[src/rtl/crossbar_mvm_engine_pkg.sv]
// Shared definitions for the crossbar matrix-vector engine: FSM state
// encoding, default operand widths and index/accumulator width helpers.
package crossbar_pkg;

  typedef enum logic [1:0] {
    ST_IDLE = 2'd0,
    ST_ACC  = 2'd1,
    ST_OUT  = 2'd2
  } state_t;

  localparam int DEF_DW = 8;
  localparam int DEF_OW = 8;

  // Width of an index able to address n entries (at least one bit).
  function automatic int idx_width(input int n);
    return (n > 1) ? $clog2(n) : 1;
  endfunction

  // Accumulator width: a full product plus headroom for summing cols terms.
  function automatic int acc_width(input int dw, input int cols);
    return 2 * dw + $clog2(cols);
  endfunction

endpackage

[src/rtl/crossbar_mvm_engine_if.sv]
// Bundle of the weight-write, vector-input and result handshakes of the
// crossbar engine. slave = engine side, master = host side.
interface crossbar_mvm_engine_if
  import crossbar_pkg::*;
#(
  parameter int ROWS = 8,
  parameter int COLS = 8,
  parameter int DW   = DEF_DW,
  parameter int OW   = DEF_OW
);
  localparam int RW = idx_width(ROWS);
  localparam int CW = idx_width(COLS);

  logic                 w_valid;
  logic                 w_ready;
  logic [RW-1:0]        w_row;
  logic [CW-1:0]        w_col;
  logic [DW-1:0]        w_data;
  logic                 w_err;
  logic                 x_valid;
  logic                 x_ready;
  logic [COLS*DW-1:0]   x;
  logic                 b_valid;
  logic                 b_ready;
  logic [ROWS*OW-1:0]   b;
  logic                 busy;

  modport slave (
    input  w_valid, w_row, w_col, w_data, x_valid, x, b_ready,
    output w_ready, w_err, x_ready, b_valid, b, busy
  );

  modport master (
    output w_valid, w_row, w_col, w_data, x_valid, x, b_ready,
    input  w_ready, w_err, x_ready, b_valid, b, busy
  );

endinterface

[src/rtl/crossbar_mvm_engine_mac_lane.sv]
// One row of the crossbar: accumulates weight*x one column per cycle and
// converts the final sum to the output width (truncate or saturate).
module crossbar_mac_lane #(
  parameter int DW  = 8,
  parameter int OW  = 8,
  parameter int AW  = 19,
  parameter int SAT = 0
) (
  input  logic          clk,
  input  logic          rst,
  input  logic          clr,
  input  logic          acc_en,
  input  logic          load_out,
  input  logic [DW-1:0] w_val,
  input  logic [DW-1:0] x_val,
  output logic [OW-1:0] b_out
);
  logic [AW-1:0]   acc_reg;
  logic [AW-1:0]   acc_next;
  logic [2*DW-1:0] prod;
  logic [OW-1:0]   conv;
  logic [OW-1:0]   b_reg;

  assign prod     = w_val * x_val;
  assign acc_next = acc_reg + AW'(prod);

  // Conversion sees acc_next so the last column is included on the OUT entry edge.
  generate
    if (OW >= AW) begin : g_wide
      assign conv = OW'(acc_next);
    end else if (SAT != 0) begin : g_sat
      assign conv = (acc_next > AW'({OW{1'b1}})) ? {OW{1'b1}} : acc_next[OW-1:0];
    end else begin : g_trunc
      assign conv = acc_next[OW-1:0];
    end
  endgenerate

  // Accumulator: cleared on vector accept, summed during ACC.
  always_ff @(posedge clk) begin
    if (rst || clr) begin
      acc_reg <= '0;
    end else if (acc_en) begin
      acc_reg <= acc_next;
    end
  end

  // Output register: captured once when the last column is summed, then held.
  always_ff @(posedge clk) begin
    if (rst) begin
      b_reg <= '0;
    end else if (load_out) begin
      b_reg <= conv;
    end
  end

  assign b_out = b_reg;

endmodule

[src/rtl/crossbar_mvm_engine.sv]
// Crossbar matrix-vector engine: weight store, vector latch, column counter
// and handshake FSM around ROWS parallel MAC lanes.
module crossbar_mvm_engine
  import crossbar_pkg::*;
#(
  parameter int ROWS = 8,
  parameter int COLS = 8,
  parameter int DW   = DEF_DW,
  parameter int OW   = DEF_OW,
  parameter int AW   = acc_width(DW, COLS),
  parameter int SAT  = 0
) (
  input logic clk,
  input logic rst,
  crossbar_mvm_engine_if.slave bus
);
  localparam int CW = idx_width(COLS);

  state_t             state_reg, state_next;
  logic [CW-1:0]      idx_reg;
  logic [COLS*DW-1:0] x_lat_reg;
  logic [DW-1:0]      w_mem [ROWS][COLS];
  logic               w_err_reg;
  logic               w_fire, x_fire, w_in_range, last_col;
  logic               lane_en, lane_load;
  logic [OW-1:0]      b_lane [ROWS];
  logic [ROWS*OW-1:0] b_pack;

  assign w_fire     = bus.w_valid && bus.w_ready;
  assign x_fire     = bus.x_valid && bus.x_ready;
  assign w_in_range = (int'(bus.w_row) < ROWS) && (int'(bus.w_col) < COLS);
  assign last_col   = (idx_reg == CW'(COLS - 1));
  assign lane_en    = (state_reg == ST_ACC);
  assign lane_load  = (state_reg == ST_ACC) && last_col;

  // State register.
  always_ff @(posedge clk) begin
    if (rst) state_reg <= ST_IDLE;
    else     state_reg <= state_next;
  end

  // Next state and handshake outputs.
  always_comb begin
    state_next  = state_reg;
    bus.w_ready = 1'b0;
    bus.x_ready = 1'b0;
    bus.b_valid = 1'b0;
    bus.busy    = 1'b0;
    case (state_reg)
      ST_IDLE: begin
        bus.w_ready = 1'b1;
        bus.x_ready = 1'b1;
        if (bus.x_valid) state_next = ST_ACC;
      end
      ST_ACC: begin
        bus.busy = 1'b1;
        if (last_col) state_next = ST_OUT;
      end
      ST_OUT: begin
        bus.busy    = 1'b1;
        bus.b_valid = 1'b1;
        if (bus.b_ready) state_next = ST_IDLE;
      end
      default: state_next = ST_IDLE;
    endcase
  end

  // Column counter and vector latch; x is only sampled at the accept edge.
  always_ff @(posedge clk) begin
    if (rst) begin
      idx_reg   <= '0;
      x_lat_reg <= '0;
    end else if (x_fire) begin
      idx_reg   <= '0;
      x_lat_reg <= bus.x;
    end else if (state_reg == ST_ACC) begin
      idx_reg <= last_col ? '0 : idx_reg + CW'(1);
    end
  end

  // Weight store: reset-cleared, written only in IDLE, out-of-range writes dropped.
  always_ff @(posedge clk) begin
    if (rst) begin
      for (int r = 0; r < ROWS; r++)
        for (int c = 0; c < COLS; c++)
          w_mem[r][c] <= '0;
    end else if (w_fire && w_in_range) begin
      w_mem[bus.w_row][bus.w_col] <= bus.w_data;
    end
  end

  // One-cycle error pulse for a consumed write with a bad index.
  always_ff @(posedge clk) begin
    if (rst) w_err_reg <= 1'b0;
    else     w_err_reg <= w_fire && !w_in_range;
  end

  assign bus.w_err = w_err_reg;

  generate
    for (genvar gi = 0; gi < ROWS; gi++) begin : g_lane
      crossbar_mac_lane #(
        .DW (DW),
        .OW (OW),
        .AW (AW),
        .SAT(SAT)
      ) u_lane (
        .clk     (clk),
        .rst     (rst),
        .clr     (x_fire),
        .acc_en  (lane_en),
        .load_out(lane_load),
        .w_val   (w_mem[gi][idx_reg]),
        .x_val   (x_lat_reg[idx_reg*DW +: DW]),
        .b_out   (b_lane[gi])
      );
    end
  endgenerate

  // Pack lane results into the flat result bus.
  always_comb begin
    b_pack = '0;
    for (int r = 0; r < ROWS; r++) b_pack[r*OW +: OW] = b_lane[r];
  end

  assign bus.b = b_pack;

endmodule

[src/flat_wrapper.sv]
// flat-port wrapper written by rule: the top's interface ports become plain ports
module crossbar_mvm_engine_flat import crossbar_pkg::*;
#(
  parameter int ROWS = 8,
  parameter int COLS = 8,
  parameter int DW   = DEF_DW,
  parameter int OW   = DEF_OW,
  parameter int AW   = acc_width(DW, COLS),
  parameter int SAT  = 0
)
  (clk, rst, bus_w_valid, bus_w_row, bus_w_col, bus_w_data, bus_x_valid, bus_x, bus_b_ready, bus_w_ready, bus_w_err, bus_x_ready, bus_b_valid, bus_b, bus_busy);
  crossbar_mvm_engine_if #(.ROWS(ROWS), .COLS(COLS), .DW(DW), .OW(OW)) bus_i ();
  input logic clk;
  input logic rst;
  input wire logic [$bits(bus_i.w_valid)-1:0] bus_w_valid;
  input wire logic [$bits(bus_i.w_row)-1:0] bus_w_row;
  input wire logic [$bits(bus_i.w_col)-1:0] bus_w_col;
  input wire logic [$bits(bus_i.w_data)-1:0] bus_w_data;
  input wire logic [$bits(bus_i.x_valid)-1:0] bus_x_valid;
  input wire logic [$bits(bus_i.x)-1:0] bus_x;
  input wire logic [$bits(bus_i.b_ready)-1:0] bus_b_ready;
  output wire logic [$bits(bus_i.w_ready)-1:0] bus_w_ready;
  output wire logic [$bits(bus_i.w_err)-1:0] bus_w_err;
  output wire logic [$bits(bus_i.x_ready)-1:0] bus_x_ready;
  output wire logic [$bits(bus_i.b_valid)-1:0] bus_b_valid;
  output wire logic [$bits(bus_i.b)-1:0] bus_b;
  output wire logic [$bits(bus_i.busy)-1:0] bus_busy;
  assign bus_i.w_valid = bus_w_valid;
  assign bus_i.w_row = bus_w_row;
  assign bus_i.w_col = bus_w_col;
  assign bus_i.w_data = bus_w_data;
  assign bus_i.x_valid = bus_x_valid;
  assign bus_i.x = bus_x;
  assign bus_i.b_ready = bus_b_ready;
  assign bus_w_ready = bus_i.w_ready;
  assign bus_w_err = bus_i.w_err;
  assign bus_x_ready = bus_i.x_ready;
  assign bus_b_valid = bus_i.b_valid;
  assign bus_b = bus_i.b;
  assign bus_busy = bus_i.busy;
  crossbar_mvm_engine #(.ROWS(ROWS), .COLS(COLS), .DW(DW), .OW(OW), .AW(AW), .SAT(SAT)) u_core (.clk(clk), .rst(rst), .bus(bus_i));
endmodule
[config.mk]
export PLATFORM = ihp-sg13g2
export DESIGN_NAME = crossbar_mvm_engine_flat
export DESIGN_NICKNAME = d
export VERILOG_FILES = /design/src/rtl/crossbar_mvm_engine_pkg.sv /design/src/rtl/crossbar_mvm_engine_if.sv /design/src/rtl/crossbar_mvm_engine_mac_lane.sv /design/src/rtl/crossbar_mvm_engine.sv /design/src/flat_wrapper.sv
export SDC_FILE = /design/constraint.sdc
export NUM_CORES = 2
export LEC_CHECK = 0
export ABC_AREA = 1
export BUFFER_PORTS_ARGS = -buffer_cell sg13g2_buf_1
export CAP_MARGIN = 5
export CORE_UTILIZATION = 40
export DETAILED_ROUTE_END_ITERATION = 7
export HOLD_SLACK_MARGIN = 0.08
export PLACE_DENSITY_LB_ADDON = 0.05
export SYNTH_ARGS = -nofsm -noshare
export SYNTH_HDL_FRONTEND = slang
export SYNTH_SLANG_ARGS = --single-unit
[constraint.sdc]
create_clock -name clk -period 3 [get_ports clk]
set_clock_uncertainty 0.1 [all_clocks]
set_input_delay 0.75 -clock clk [delete_from_list [all_inputs] [get_ports clk]]
set_output_delay 0.75 -clock clk [all_outputs]
set_load 0.03 [all_outputs]
==> impl_results.md <==
* Remaining global-route overflow at 0
* Synth top area share at 0.4071
* Min Tclk post-route at 2.863 ns
* Die height at 496.8 um
* Slowest stage delay, CP at 0.22 ns
* RSZ-0062 raised after global routing: true
* Peak supply drop at 8.792 mV
* Max reg flops at 512
* Pleak at 7356 nW
* Clock tree buffer depth at 3
* PD cells at 244.1 nW/um2
* Status: finished, violations left
* Worst-Skew Late Latency at 0.37 ns
* Most common cell in the synthesized netlist: nand2_1
* Row count at 121
* R2r startpoint: u_core.idx_reg[1]$_SDFFE_PP0P_
* Starting density of the core at 0.4044
* Final net count at 7785
* Period utilization at 0.9543
* Router iterations before antenna repair at 5
* Post-Syn Area at 85310 um2
* Root buffer cell: buf_16
* Filler instances at 13155
* First-pass GRT wire length at 308.2 mm
* XOR/XNOR Fraction of Synth Area at 0.04985
* Drt wl/cell at 27.09 um
* Critical Path Sink Type: flop
* Final hold vios at 0
* Setup Viol. Count Final at 0
* Final max-slew violation count at 0
* Critical path class: flop to flop
* Util after Layout at 0.4731
* Vias in the first global route at 43149
* Hold_sp: u_core.w_mem[5][37]$_SDFFCE_PN0P_
* Die Footprint at 246800 um2
* Die width at 496.8 um
* Yosys warnings at 1
* CP Data Required Time at 3.15 ns
* RePlAce Congestion at 0.4794
* Final wirelength at 208.8 mm
* DR vias/cell at 5.441
* Fraction of layout cells with a size suffix above 1 at 0.1243
* Largest Register: u_core.w_mem
* Post-route DRC at 0
* Kind of start point of the critical path: flop
* Max-fanout violation count at 1
* # IOs at 152
* # diodes at 0
* CTS Buf Count at 106
* Synthesized area per cell at 13.86 um2
* Flops & latches, synth at 709
* Hold WC Path Type: flop to flop
* Worst Hold Depth at 2
* Post-route setup TNS at 0 ns
* CTS tree: built
* Top_reg_cell synth: dfrbpq_1
* All-layer global routing usage at 0.1068
* Synth Instances at 6153
* Synth top cells by count: nand2_1 (1311), o21ai_1 (761), dfrbpq_1 (709), nand3_1 (541), a21oi_1 (399)
* Area contributors post-synth: dfrbpq_1 (41%), nand2_1 (11%), o21ai_1 (8.1%), nand3_1 (5.8%), a21oi_1 (4.2%)
* FF-to-FF End: u_core.g_lane[6].u_lane.b_out[7]$_SDFFE_PP0P_
* PortBufs at 150
* Worst-Margin Slew at 0.7331 ns
* Area growth syn-to-layout at 16.99%
* Max Fclk at 0.3493 GHz
* CP Data Arrival Time at 3.02 ns
* Compound-Gate Fraction of Synth Area at 0.1321
* Largest family of logic cells by synthesized area: simple AND/OR/NAND/NOR gates
* Cell family with most CP delay: simple AND/OR/NAND/NOR gates
* Critical path buffer and inverter count at 7
* Initial DRC Count at 1667
* Antenna-violating nets left at 0
* Worst path slowest cell: dfrbpq_2
* Largest net degree at the start of global routing at 17
* Post-synthesis simple-gate area fraction at 0.2966
* Core area at 211000 um2
* DP HPWL at 167.2 mm
* Mux cell area share after synthesis at 0
* MaxCap Viol Count at 0
* Clk sink count at 709
* H-Tree Depth at 4
* Flop2flop setup slack at 0.14 ns
* Total number of vias at 41940
* Worst Hold End: u_core.w_mem[5][37]$_SDFFCE_PN0P_
* Dominant cell type by area after synthesis: dfrbpq_1
* Failing checks: fanout limit
* Tapcells at 0
* Sequential share of the synthesized area at 0.4071
* CP Max Fanout at 8
* R2r worst-path depth at 25
* Netlist cell types at 37
* CTS clk-pin slew, worst paths at 0.03 ns
* Initial antenna violation count at 0
* Max-Slew Margin vs Limit at 0.7076
==> where the power goes <==
part	internal (mW)	switching [mW]	total, mW
clock	5.49	3.00	8.50
sequential	13.0	0.0721	13.1
combinational	1.04	1.77	2.81
total	19.5	4.85	24.4
==> cell type report <==
type                    count  area (um2)  area share
inverters                 433        2535     0.02540
flip-flops and latches    709       34740      0.3480
clock buffers             114        5149     0.05159
tie cells                 710        5153     0.05163
repair buffers           1210       10980      0.1100
multi-input cells        4532       41250      0.4133
==> cells by family (layout without fill, tap and decap cells) <==
kind of cell    Yosys count  in the layout
buf+inv                 910           1757
other cells               2            710
simple gates           3024           3024
xor+xnor                293            293
compound gates         1215           1215
flops                   709            709
==> stage by stage <==
step           power [mW]  cell area [um2]  std cells  hold WS (ns)  worst slack, ns
2_1_floorplan       15.07            90450       6861        0.1652           0.4081
3_3_place_gp        15.82            92750       7495        0.1752         -0.02545
3_5_place_dp        15.84            92750       7495        0.1790         -0.02853
4_1_cts             24.33            97920       7610        0.1871          0.02170
5_1_grt             25.14            99800       7708        0.1972         -0.03549
6_report            24.37            99800       7708        0.1838           0.1371
==> worst max-delay path by stage <==
stage,startpoint,to,cells after the start
final,u_core.idx_reg[1]$_SDFFE_PP0P_,u_core.g_lane[6].u_lane.b_out[7]$_SDFFE_PP0P_,25
after CTS,u_core.idx_reg[1]$_SDFFE_PP0P_,u_core.g_lane[4].u_lane.acc_reg[7]$_SDFFE_PP0P_,27
after detailed placement,u_core.idx_reg[1]$_SDFFE_PP0P_,u_core.g_lane[5].u_lane.b_out[7]$_SDFFE_PP0P_,26
after floorplan,u_core.idx_reg[1]$_SDFFE_PP0P_,u_core.g_lane[2].u_lane.b_out[7]$_SDFFE_PP0P_,26
after global routing,u_core.idx_reg[1]$_SDFFE_PP0P_,u_core.g_lane[4].u_lane.b_out[7]$_SDFFE_PP0P_,28
after global placement,u_core.idx_reg[0]$_SDFFE_PP0P_,u_core.g_lane[6].u_lane.acc_reg[7]$_SDFFE_PP0P_,26
==> tightest hold or removal path, cell delays in order (launching register included) <==
cell and delay, ns:
dfrbpq_1 0.17, nand2_1 0.04, o21ai_1 0.04
==> layout by cell type (no fill, tap or decap), drive strengths merged, types with 71 or more instances in the layout <==
cell type,n
nand2,1553
nor2,440
tiehi,709
buf,1324
a21oi,438
nand2b,212
dfrbpq,709
xor2,71
nor2b,153
xnor2,222
o21ai,761
inv,433
nor3,89
nand3,541
==> layer usage <==
| metal | routed length, um | track usage |
|---|---|---|
| Metal5 | 0 | 0 |
| Metal4 | 3009 | 0.0007325 |
| Metal3 | 104100 | 0.1974 |
| Metal2 | 101800 | 0.2308 |
==> repair_timing <==
action	in CTS	in global routing
hold buffers	0	0
gates resized for setup	0	207
endpoints found under the setup margin	2	55
setup buffers	1	99
pin swaps	1	172
cloned	0	0
endpoints found under the hold margin	0	0
(Power assumes the default switching activity.)
